$ cat src/rtl/shade_decoder.sv
// -----------------------------------------------------------------------------
// shade_decoder
//   Loop-back monitor for the row shader. It samples the per-slot row
//   bit-planes over one PWM frame of SLOTS = 2**DEPTH-1 slots. From these
//   samples it recovers each row's DEPTH-bit intensity, which is the number of
//   slots in which that row was on. It also flags frames where a row turns
//   back on after being off, because the shader must emit thermometer code.
//
// Handshake: a sample is taken only on cycles with rows_valid=1. On those
//   cycles frame_start=1 marks the sample as slot 0. Cycles with rows_valid=0
//   change no state, and frame_start is ignored on them.
//
// Ports
//   clk           system clock, rising edge
//   rst           asynchronous active-high reset
//   frame_start   sample is slot 0 (qualified by rows_valid)
//   rows_valid    rows carries one slot sample this cycle
//   rows          row bit-plane, bit j = row j on
//   values        decoded levels, row j at values[DEPTH*j +: DEPTH]
//   values_valid  one-cycle pulse: values updated
//   mono_err      one-cycle pulse with values_valid: a row was not monotonic
//   resync        one-cycle pulse: partial frame discarded
// -----------------------------------------------------------------------------
module shade_decoder #(
  parameter int ROWS  = 32,
  parameter int DEPTH = 5
) (
  input  logic                    clk,
  input  logic                    rst,
  input  logic                    frame_start,
  input  logic                    rows_valid,
  input  logic [ROWS-1:0]         rows,
  output logic [ROWS*DEPTH-1:0]   values,
  output logic                    values_valid,
  output logic                    mono_err,
  output logic                    resync
);

  localparam int               SLOTS     = (1 << DEPTH) - 1;
  localparam logic [DEPTH-1:0] LAST_SLOT = DEPTH'(SLOTS - 1);

  typedef enum logic {ST_IDLE, ST_RUN} state_t;

  state_t                  state_q, state_d;
  logic [DEPTH-1:0]        slot_q, slot_d;
  logic [ROWS*DEPTH-1:0]   count_q, count_d;
  logic [ROWS-1:0]         off_q, off_d;
  logic [ROWS-1:0]         err_q, err_d;
  logic [ROWS*DEPTH-1:0]   values_q, values_d;
  logic                    values_valid_q, values_valid_d;
  logic                    mono_err_q, mono_err_d;
  logic                    resync_q, resync_d;

  // Per-row counts with the current sample added, and counts for a fresh slot 0.
  logic [ROWS*DEPTH-1:0]   count_upd;
  logic [ROWS*DEPTH-1:0]   count_first;
  // A row that is on after it was already seen off breaks thermometer order.
  logic [ROWS-1:0]         err_upd;

  always_comb begin
    count_upd   = '0;
    count_first = '0;
    for (int j = 0; j < ROWS; j++) begin
      count_upd[DEPTH*j +: DEPTH]   = count_q[DEPTH*j +: DEPTH] + {{(DEPTH-1){1'b0}}, rows[j]};
      count_first[DEPTH*j +: DEPTH] = {{(DEPTH-1){1'b0}}, rows[j]};
    end
    err_upd = err_q | (rows & off_q);

    state_d        = state_q;
    slot_d         = slot_q;
    count_d        = count_q;
    off_d          = off_q;
    err_d          = err_q;
    values_d       = values_q;
    values_valid_d = 1'b0;
    mono_err_d     = 1'b0;
    resync_d       = 1'b0;

    if (rows_valid) begin
      if (frame_start) begin
        // frame_start wins over completion; a mid-frame restart drops the partial frame.
        if (state_q == ST_RUN && slot_q != '0) begin
          resync_d = 1'b1;
        end
        state_d = ST_RUN;
        slot_d  = DEPTH'(1);
        count_d = count_first;
        off_d   = ~rows;
        err_d   = '0;
      end else if (state_q == ST_RUN) begin
        if (slot_q == LAST_SLOT) begin
          // Last slot: publish counts including this sample and expect slot 0 next.
          values_d       = count_upd;
          values_valid_d = 1'b1;
          mono_err_d     = |err_upd;
          slot_d         = '0;
          count_d        = '0;
          off_d          = '0;
          err_d          = '0;
        end else begin
          slot_d  = slot_q + DEPTH'(1);
          count_d = count_upd;
          off_d   = off_q | ~rows;
          err_d   = err_upd;
        end
      end
    end
  end

  always_ff @(posedge clk or posedge rst) begin
    if (rst) begin
      state_q        <= ST_IDLE;
      slot_q         <= '0;
      count_q        <= '0;
      off_q          <= '0;
      err_q          <= '0;
      values_q       <= '0;
      values_valid_q <= 1'b0;
      mono_err_q     <= 1'b0;
      resync_q       <= 1'b0;
    end else begin
      state_q        <= state_d;
      slot_q         <= slot_d;
      count_q        <= count_d;
      off_q          <= off_d;
      err_q          <= err_d;
      values_q       <= values_d;
      values_valid_q <= values_valid_d;
      mono_err_q     <= mono_err_d;
      resync_q       <= resync_d;
    end
  end

  assign values       = values_q;
  assign values_valid = values_valid_q;
  assign mono_err     = mono_err_q;
  assign resync       = resync_q;

endmodule

$ cat config.mk
export PLATFORM = asap7
export DESIGN_NAME = shade_decoder
export DESIGN_NICKNAME = d
export VERILOG_FILES = /design/src/rtl/shade_decoder.sv
export SDC_FILE = /design/constraint.sdc
export NUM_CORES = 1
export LEC_CHECK = 0
export BUFFER_PORTS_ARGS = -buffer_cell BUFx2_ASAP7_75t_R
export CORE_UTILIZATION = 50
export CORNER = TC
export CTS_CLUSTER_SIZE = 28
export DETAILED_ROUTE_END_ITERATION = 10
export PLACE_DENSITY = 0.7
export SYNTH_ARGS = -nofsm -noshare
export SYNTH_HDL_FRONTEND = slang
export SYNTH_SLANG_ARGS = --single-unit
$ cat constraint.sdc
# times in ps, capacitances in fF
create_clock -name clk -period 2540 [get_ports clk]
set_input_delay 127 -clock clk [delete_from_list [all_inputs] [get_ports clk]]
set_output_delay 127 -clock clk [all_outputs]
set_load 0.5 [all_outputs]
==> results of run 1 <==
## layout by cell type, fill, tap and decap left out, types with 32 or more instances in the layout
cell type | synthesis | final
XNOR2x2 | 65 | 65
BUFx2 | 101 | 202
NAND2x1 | 69 | 69
AO32x1 | 32 | 32
NOR2x1 | 162 | 162
TIEHIx1 | 1 | 393
OA21x2 | 165 | 165
AND4x1 | 37 | 37
XOR2x2 | 64 | 64
INVx1 | 272 | 271
DFFASRHQNx1 | 393 | 393
OR3x1 | 98 | 98
AOI21x1 | 32 | 32
AO21x1 | 356 | 355
OR2x2 | 33 | 33
OAI21x1 | 161 | 161
## final timing paths
kind	start	endpoint	slack, ps	cells past startpoint
worst max-delay path	frame_start	values[33]$_DFFE_PP0P_	1886	10
worst min-delay path	rst	values[73]$_DFFE_PP0P_	51	2
max in group asynchronous	rst	off_q[16]$_DFFE_PP0P_	2108	4
worst max register to register	slot_q[0]$_DFFE_PP0P_	values[33]$_DFFE_PP0P_	1906	9
worst min register to register	values[58]$_DFFE_PP0P_	values[58]$_DFFE_PP0P_	56	1
min in group clk	rows_valid	resync$_DFF_PP0_	55	2
## power groups by stage
stage               clock, W  combinational, W  sequential [W]
floorplan                  0         0.0000931        0.000214
finish              0.000130          0.000106        0.000212
CTS                 0.000132          0.000106        0.000212
global placement           0          0.000104        0.000214
detailed placement         0          0.000106        0.000215
global route        0.000137          0.000112        0.000214
## registers in the layout (all words and copies together), names as in the netlist
| name | cells |
|---|---|
| count_q | 160 |
| err_q | 32 |
| mono_err | 1 |
| off_q | 32 |
| resync | 1 |
| slot_q | 5 |
| state_q | 1 |
| values | 160 |
| values_valid | 1 |
## final cells by class
cell class / instances / area, um2 / share of cell area
Clock buffer: 31 / 7.99 / 0.0233
Clock inverter: 6 / 0.714 / 0.00208
Inverter: 274 / 12.1 / 0.0351
Multi-Input combinational cell: 1306 / 135 / 0.392
Sequential cell: 393 / 149 / 0.434
Tap cell: 182 / 5.31 / 0.0155
Tie cell: 393 / 17.2 / 0.0501
Timing Repair Buffer: 215 / 16.6 / 0.0482
## routing by layer
metal	up-vias	wire length, um	part of all wire
M1	7577	-	-
M2	11733	2340	0.39
M3	1030	2970	0.49
M4	153	509	0.084
M5	2	207	0.034
M6	0	0	0
M7	-	0	0
## logic make-up (layout without fill, tap and decap cells)
kind of cell	Yosys count	count (layout)	synth area share
xor+xnor	129	129	0.0673
buf+inv	417	526	0.0778
other cells	1	393	0.000142
compound gates	764	764	0.250
simple gates	413	413	0.121
flops	393	393	0.484
## metrics by stage
step | hold slack [ps] | total power (W)
floorplan | 54.8 | 0.000307
global placement | 56.7 | 0.000319
detailed placement | 56.8 | 0.000321
CTS | 50.7 | 0.000450
global route | 50.0 | 0.000463
finish | 51.4 | 0.000448
==> metrics.txt, run 1 <==
failing checks=slew limit; Final Cycle Share=0.258; die area=approximately 700 um2; cell area after layout=between 300 and 400 um2; Via density=approximately 7.3; clock sinks=~400; Hold Crit Class=in -> async; Synth top cells by count=393 x DFFASRHQNx1, 356 x AO21x1, 272 x INVx1; Critical Path RT=approximately 2600 ps; Final Hold Vio Count=0; M4 GRT Util=0.0194; ratio of cells with drive above 1 in the final layout=0.225; peak supply drop=between 0.5 and 0.6 mV; most frequent CP cell=BUFx3; outcome=complete, but fails checks; Worst Max-Slew Pin Slew=around 350 ps; GPL Wtd Cong=0.553; post-layout util=0.565; Post-Route Setup TNS=0 ps; Initial DRC Count=just over 500; root buffer cell=BUFx8; I/O Pins=about 200; critical path type=in -> reg; Post-CTS Hold Buffers=0; Tmin final=roughly 650 ps; Setup WS post-layout=1886 ps; Antenna Cells=0; placed cell area=334 um2; total wire length=~6.0 mm; Max Buffers Root-to-Sink=3; Pwr Density=roughly 1300 nW/um2; Comb pwr share=0.237; Synth async-reset ratio=1.00; FF+latch count, synth=between 300 and 400; vias in the first global route=about 19000; Layout Nets=approximately 2600; sequential share of power=0.472; busiest metal layer after global routing=M2; post-synthesis cell area=just over 300 um2; post-route ant nets=0; f_max=1530 MHz; Post-Syn Area per Cell=0.145 um2; largest net degree at the start of global routing=around 120; grt M2 use=0.245; CTS-repair resized insts=0; Core ar.=between 600 and 700 um2; Slowest cell on crit path=BUFx3; yosys warns=1; input/output buffers=~200; CP top delay family=buffers and inverters; post-CTS setup buffers=0; DIE WIDTH=between 20 and 30 um; MaxCap Viol Count=0; gr usage total=0.0982; Pint=between 0.0003 and 0.0004 W; pre-CTS setup slack=1852 ps; CTS buffer count=22; DR DRC count=0; fillcell total=about 3200; M3 Use GR=0.194; CTS tree=built; crit-path max FO=between 60 and 70; Main synth FF type=DFFASRHQNx1; Critical Path AT=around 720 ps; Max Clock Skew=approximately 9.1 ps; pins over their slew limit=47; wire per inst=between 2 and 2.5 um; top post-synthesis cells by area=DFFASRHQNx1 48%, AO21x1 10%, OAI21x1 6.1%; Rows=91; Via Count=roughly 20000; post-synth cell types=30; switching share of total power=0.318; top-count cell post-synth=DFFASRHQNx1; top cell type's share of synthesized area=0.484; Psw=approximately 0.00014 W; crit path cell chain=BUFx2 > BUFx3 > OR3x1 > NOR2x2 > BUFx3 > BUFx6f > BUFx24 > NAND2x1 > AO21x1 > OAI21x1; Startpoint Class=input port; Synth area leader=DFFASRHQNx1; LEAKAGE=233 nW; Area Growth Syn to Fin=11.7%; critical path's largest stage delay=about 99 ps; RSZ-0062 raised after global routing=no; clock share of power=0.291; Placed Cells=about 2800; fin cells=2800; depth of the CTS H-tree=1; clock slew at reported path FFs=18 ps; initial core utilization=0.506; critical path buffer and inverter count=5; DRT Pass-1 Iters=4; HPWL after DPL=4.01 mm; Synth Instances=2117; Final setup viols=0; Rel. slew slack=-0.0910; Chip Height=roughly 27 um; clock network latency to the later pin of the worst-skew pair=about 94 ps; first-pass GRT wire length=approximately 9.6 mm; crit path capture type=flop; grt ovf=0; sequential area share after synthesis=0.484
No activity file was read; power rests on OpenSTA's default activity.
==> run 2, diff against run 1 <==
==> constraint.sdc (replaced) <==
# times in ps, capacitances in fF
create_clock -name clk -period 640 [get_ports clk]
set_input_delay 32 -clock clk [delete_from_list [all_inputs] [get_ports clk]]
set_output_delay 32 -clock clk [all_outputs]
set_load 0.5 [all_outputs]
==> run 2 against run 1 <==
The flow now finishes without violations. Global-route usage rose by 0.38 points. Combinational power increased to 4.1 times the previous value. Sequential power rose to 4.0 times the previous value. Clock power grew to 4.0 times the previous value. Critical path depth fell by 2. Die area did not move.
==> metrics.txt, run 2 (same netlist as run 1, synthesis figures left out) <==
Comb pwr share=0.241 (was 0.237); worst-case hold slack=4.06 ps (was 51.4 ps); most frequent cells in the layout=393 x DFFASRHQNx1, 393 x TIEHIx1, 355 x AO21x1 (unchanged); critical path type=reg -> reg (was in -> reg); root buffer cell=BUFx8 (unchanged); RSZ-0062 raised after global routing=no (unchanged); Critical Path RT=724 ps (was 2606 ps); Via density=7.26 (was 7.32); crit-path max FO=35 (was 66); peak supply drop=2.29 mV (was 0.533 mV); initial core utilization=0.506 (unchanged); input/output buffers=198 (unchanged); Slowest cell on crit path=OR5x1 (was BUFx3); fillcell total=3209 (was 3201); crit path capture type=flop (unchanged); MaxCap Viol Count=0 (unchanged); DR DRC count=0 (unchanged); Worst Max-Slew Pin Slew=305 ps (was 349 ps); f_max=2110 MHz; GPL Wtd Cong=0.554 (was 0.553); first-pass GRT wire length=9.99 mm (was 9.59 mm); Post-Route Setup TNS=0 ps (unchanged); Power Total=0.00180 W (was 0.000448 W); M2 WL=2.38 mm (was 2.34 mm); M4 routed WL=550 um (was 509 um); Rows=91 (unchanged); Max Clock Skew=10.3 ps (was 9.15 ps); depth of the CTS H-tree=1 (unchanged); ratio of cells with drive above 1 in the final layout=0.256 (was 0.225); CTS buffer count=23 (was 22); Final Cycle Share=0.742; Antenna Cells=0 (unchanged); Hold Crit Class=in -> reg (was in -> async); Psw=0.000579 W (was 0.000142 W); Final setup viols=0 (unchanged); crit path cell chain=INVx1 > OR5x1 > BUFx3 > OA21x2 > NOR2x1 > BUFx3 > OA21x2 > NOR2x1 (was BUFx2 > BUFx3 > OR3x1 > NOR2x2 > BUFx3 > BUFx6f > BUFx24 > NAND2x1 > AO21x1 > OAI21x1); Tmin final=between 400 and 500 ps; CP top delay family=buffers and inverters (unchanged); outcome=finished clean (was complete, but fails checks); clock share of power=0.291 (about the same); Startpoint Class=flop (was input port); critical path's largest stage delay=107 ps (was 99 ps); pins over their slew limit=0 (was 47); post-route ant nets=0 (unchanged); clock sinks=393 (unchanged); DIE WIDTH=26.8 um (unchanged); clock slew at reported path FFs=21 ps (was 18 ps); Detail Route M3 WL=3.13 mm (was 2.97 mm); Pint=0.00122 W (was 0.000306 W); post-CTS setup buffers=0 (unchanged); Core ar.=608 um2 (unchanged); switching share of total power=0.322 (was 0.318); Pwr Density=5110 nW/um2 (was 1310 nW/um2); Chip Height=26.8 um (unchanged); gr usage total=0.102 (was 0.0982); DRT Pass-1 Iters=4 (unchanged); LEAKAGE=244 nW (was 233 nW); Final Hold Vio Count=0 (unchanged); Via Count=21143 (was 20495); sequential share of power=0.468 (was 0.472); Rel. slew slack=0.0458 (was -0.0910); CTS tree=built (unchanged); grt ovf=0 (unchanged); Area Growth Syn to Fin=14.5% (was 11.7%); largest net degree at the start of global routing=157 (was 121); pre-CTS setup slack=146 ps (was 1852 ps); Critical Path AT=559 ps (was 721 ps); total wire length=6.21 mm (was 6.03 mm); Setup WS post-layout=165 ps (was 1886 ps); Max Buffers Root-to-Sink=3 (unchanged); clock network latency to the later pin of the worst-skew pair=97 ps (was 94 ps); vias in the first global route=19414 (was 18657); post-layout util=0.579 (was 0.565); I/O Pins=199 (unchanged); HPWL after DPL=4.14 mm (was 4.01 mm); Layout Nets=2752 (was 2641); die area=718 um2 (unchanged); wire per inst=2.13 um (was 2.15 um); critical path buffer and inverter count=3 (was 5); Initial DRC Count=587 (was 518)
[run 2: layout make-up]
type	count	area (um2)	share of cell area
tap	182	5.31	0.0151
multi-input combinational	1306	135	0.382
clock buffer	29	7.79	0.0221
tie	393	17.2	0.0488
timing repair buffer	325	25.2	0.0715
sequential	393	149	0.423
clock inverter	9	0.919	0.00261
inverter	274	12.1	0.0344
[run 2: stage by stage]
step | instance area, um2 | std cells
finish | 352 | 2911
global route | 352 | 2911
CTS | 352 | 2911
detailed placement | 336 | 2772
global placement | 336 | 2772
floorplan | 325 | 2509
[run 2: timing repair]
item | CTS | global route
setup endpoints to repair | 0 | 0
hold buffers | 101 | 0
endpoints found under the hold margin | 263 | 0
resized for setup | 0 | 0
[run 2: final timing paths]
| check | start | endpoint | slack, ps | cells past startpoint |
|---|---|---|---|---|
| min | rows[9] | values[45]$_DFFE_PP0P_ | 4 | 4 |
| max in group asynchronous | rst | count_q[18]$_DFFE_PP0P_ | 430 | 6 |
| max | slot_q[0]$_DFFE_PP0P_ | off_q[14]$_DFFE_PP0P_ | 165 | 8 |
| min reg2reg | values[108]$_DFFE_PP0P_ | values[108]$_DFFE_PP0P_ | 56 | 1 |
| max reg2reg | slot_q[0]$_DFFE_PP0P_ | off_q[14]$_DFFE_PP0P_ | 165 | 8 |
| min in group asynchronous | rst | values[78]$_DFFE_PP0P_ | 13 | 5 |
[run 2: power by group through the flow]
stage	Combinational (W)	Clock [W]	Sequential, W
floorplan	0.000369	0	0.000842
global placement	0.000413	0	0.000850
detailed placement	0.000421	0	0.000854
CTS	0.000433	0.000530	0.000841
global route	0.000456	0.000551	0.000850
finish	0.000434	0.000524	0.000841
[run 2: tightest hold or removal path: cells and delay by family]
family	cells	cell delay, ps
buffers and inverters	2	37
XOR/XNOR	1	27
AO/OA/AOI/OAI	1	20
[run 2: per-layer routing]
layer  part of all wire  global-route usage  vias to the layer above
M4                0.089              0.0172                      147
M2                 0.38               0.256                    12014
M6                    0                   0                        0
M1                    -                   -                     7799
M7                    0                   0                        -
M5                0.024              0.0164                        2
M3                 0.50               0.210                     1181
==> run 3, diff against run 2 <==
--- a/config.mk
+++ b/config.mk
@@ -10,7 +10,7 @@
 export CORNER = TC
 export CTS_CLUSTER_SIZE = 28
 export DETAILED_ROUTE_END_ITERATION = 10
-export PLACE_DENSITY = 0.7
+export PLACE_DENSITY = 0.73
 export SYNTH_ARGS = -nofsm -noshare
 export SYNTH_HDL_FRONTEND = slang
 export SYNTH_SLANG_ARGS = --single-unit
==> constraint.sdc (replaced) <==
# times in ps, capacitances in fF
create_clock -name clk -period 395 [get_ports clk]
set_input_delay 19.75 -clock clk [delete_from_list [all_inputs] [get_ports clk]]
set_output_delay 19.75 -clock clk [all_outputs]
set_load 0.5 [all_outputs]
==> run 3 against run 2 <==
Register-to-register slack got worse by 140 ps. Clock skew is 0.76 ps higher. Clock power up 63%. Sequential power is 62% higher. Fmax is 29% higher. Critical path type unchanged. Largest cell class unchanged. Largest power group unchanged.
==> metrics.txt, run 3 (same netlist as run 1, synthesis figures left out) <==
most frequent cells in the layout=393 x DFFASRHQNx1, 393 x TIEHIx1, 355 x AO21x1 (unchanged); depth of the CTS H-tree=1 (unchanged); sequential share of power=0.463 (was 0.468); Rel. slew slack=0.244 (was 0.0458); Rows=91 (unchanged); Tmin final=369 ps (was 475 ps); clock sinks=393 (unchanged); M3 Use GR=0.212 (was 0.210); largest net degree at the start of global routing=91 (was 157); Startpoint Class=flop (unchanged); grt M2 use=0.253 (was 0.256); Post-CTS Hold Buffers=136 (was 101); Worst Max-Slew Pin Slew=242 ps (was 305 ps); Setup WS post-layout=25.5 ps (was 165 ps); Pwr Density=8260 nW/um2 (was 5110 nW/um2); Max Buffers Root-to-Sink=3 (unchanged); GPL Wtd Cong=0.567 (was 0.554); RSZ-0062 raised after global routing=no (unchanged); DIE WIDTH=26.8 um (unchanged); first-pass GRT wire length=10.0 mm (was 9.99 mm); ratio of cells with drive above 1 in the final layout=0.269 (was 0.256); crit-path max FO=35 (unchanged); Critical Path RT=475 ps (was 724 ps); I/O Pins=199 (unchanged); crit path capture type=flop (unchanged); f_max=2710 MHz (was 2110 MHz); M4 GRT Util=0.0187 (was 0.0172); die area=718 um2 (unchanged); Final Cycle Share=0.935 (was 0.742); switching share of total power=0.315 (was 0.322); placed cell area=338 um2 (was 336 um2); Final Hold Vio Count=0 (unchanged); wire per inst=2.12 um (was 2.13 um); Psw=0.000928 W (was 0.000579 W); LEAKAGE=249 nW (was 244 nW); Chip Height=26.8 um (unchanged); pins over their slew limit=0 (unchanged); CTS tree=built (unchanged); crit path cell chain=OR5x1 > BUFx6f > OA21x2 > NOR2x1 > BUFx6f > OA21x2 > NOR2x1 (was INVx1 > OR5x1 > BUFx3 > OA21x2 > NOR2x1 > BUFx3 > OA21x2 > NOR2x1); Area Growth Syn to Fin=16.0% (was 14.5%); total wire length=6.27 mm (was 6.21 mm); Via density=7.32 (was 7.26); Final setup viols=0 (unchanged); Layout Nets=2800 (was 2752); pre-CTS setup slack=41.2 ps (was 146 ps); Post-Route Setup TNS=0 ps (unchanged); Max Clock Skew=11.1 ps (was 10.3 ps); Slowest cell on crit path=DFFASRHQNx1 (was OR5x1); grt ovf=0 (unchanged); initial core utilization=0.506 (unchanged); DRT Pass-1 Iters=4 (unchanged); Comb pwr share=0.247 (was 0.241); Via Count=21655 (was 21143); Antenna Cells=0 (unchanged); critical path's largest stage delay=79 ps (was 107 ps); gr usage total=0.102 (about the same); peak supply drop=4.26 mV (was 2.29 mV); Pint=0.00202 W (was 0.00122 W); CP top delay family=simple AND/OR/NAND/NOR gates (was buffers and inverters); clock network latency to the later pin of the worst-skew pair=95 ps (was 97 ps); input/output buffers=198 (unchanged); post-layout util=0.587 (was 0.579); clock slew at reported path FFs=17 ps (was 21 ps); vias in the first global route=19621 (was 19414); critical path type=reg -> reg (unchanged); MaxCap Viol Count=0 (unchanged); HPWL after DPL=4.21 mm (was 4.14 mm); Initial DRC Count=556 (was 587); critical path buffer and inverter count=2 (was 3); Core ar.=608 um2 (unchanged); post-CTS setup buffers=0 (unchanged); Critical Path AT=450 ps (was 559 ps); root buffer cell=BUFx8 (unchanged); CTS buffer count=22 (was 23); post-route ant nets=0 (unchanged); cell area after layout=357 um2 (was 352 um2); busiest metal layer after global routing=M2 (unchanged); DR DRC count=0 (unchanged); Hold Crit Class=in -> reg (unchanged); outcome=finished clean (unchanged); clock share of power=0.290 (was 0.291)
-- run 3: power by group through the flow --
stage | registers (W) | logic [W] | clock network, W
after global routing | 0.00137 | 0.000763 | 0.000894
after floorplan | 0.00136 | 0.000598 | 0
after detailed placement | 0.00138 | 0.000687 | 0
after CTS | 0.00136 | 0.000725 | 0.000861
final | 0.00136 | 0.000727 | 0.000855
after global placement | 0.00137 | 0.000676 | 0
-- run 3: worst paths after layout --
check                                              from                      end  slack [ps]  cells after the start
worst max-delay path              slot_q[1]$_DFFE_PP0P_    off_q[24]$_DFFE_PP0P_          26                      7
worst min-delay path                        frame_start    slot_q[1]$_DFFE_PP0P_           7                      5
worst max register to register    slot_q[1]$_DFFE_PP0P_    off_q[24]$_DFFE_PP0P_          26                      7
worst min register to register  values[143]$_DFFE_PP0P_  values[143]$_DFFE_PP0P_          56                      1
max in group asynchronous                           rst   values[17]$_DFFE_PP0P_         289                      6
min in group asynchronous                           rst    off_q[15]$_DFFE_PP0P_          12                      6
-- run 3: worst reg2reg max path, stage by stage (launching register included) --
cell and delay, ps:
DFFASRHQNx1 79, OR5x1 78, BUFx6f 46, OA21x2 40, NOR2x1 19, BUFx6f 38, OA21x2 43, NOR2x1 12
-- run 3: final cells by class --
cell class,instances,area (um2)
tap,182,5.31
fill,3125,251
clock inverter,3,0.248
sequential,393,149
timing repair buffer,374,29.6
clock buffer,34,8.51
inverter,274,12.2
tie,393,17.2
multi-input combinational,1306,135
-- run 3: stage by stage --
step | power [W] | instances | hold WS (ps)
3_5_place_dp | 0.00207 | 2785 | 40.4
2_1_floorplan | 0.00196 | 2509 | 23.1
6_report | 0.00294 | 2959 | 6.82
3_3_place_gp | 0.00205 | 2785 | 42.0
5_1_grt | 0.00303 | 2959 | 4.39
4_1_cts | 0.00295 | 2958 | 0.555
-- run 3: layer usage --
metal | up-vias | share of wire | wire (um)
M1 | 7895 | - | -
M2 | 12219 | 0.37 | 2340
M3 | 1389 | 0.51 | 3200
M4 | 152 | 0.096 | 603
M5 | 0 | 0.022 | 135
M6 | 0 | 0 | 0
M7 | - | 0 | 0
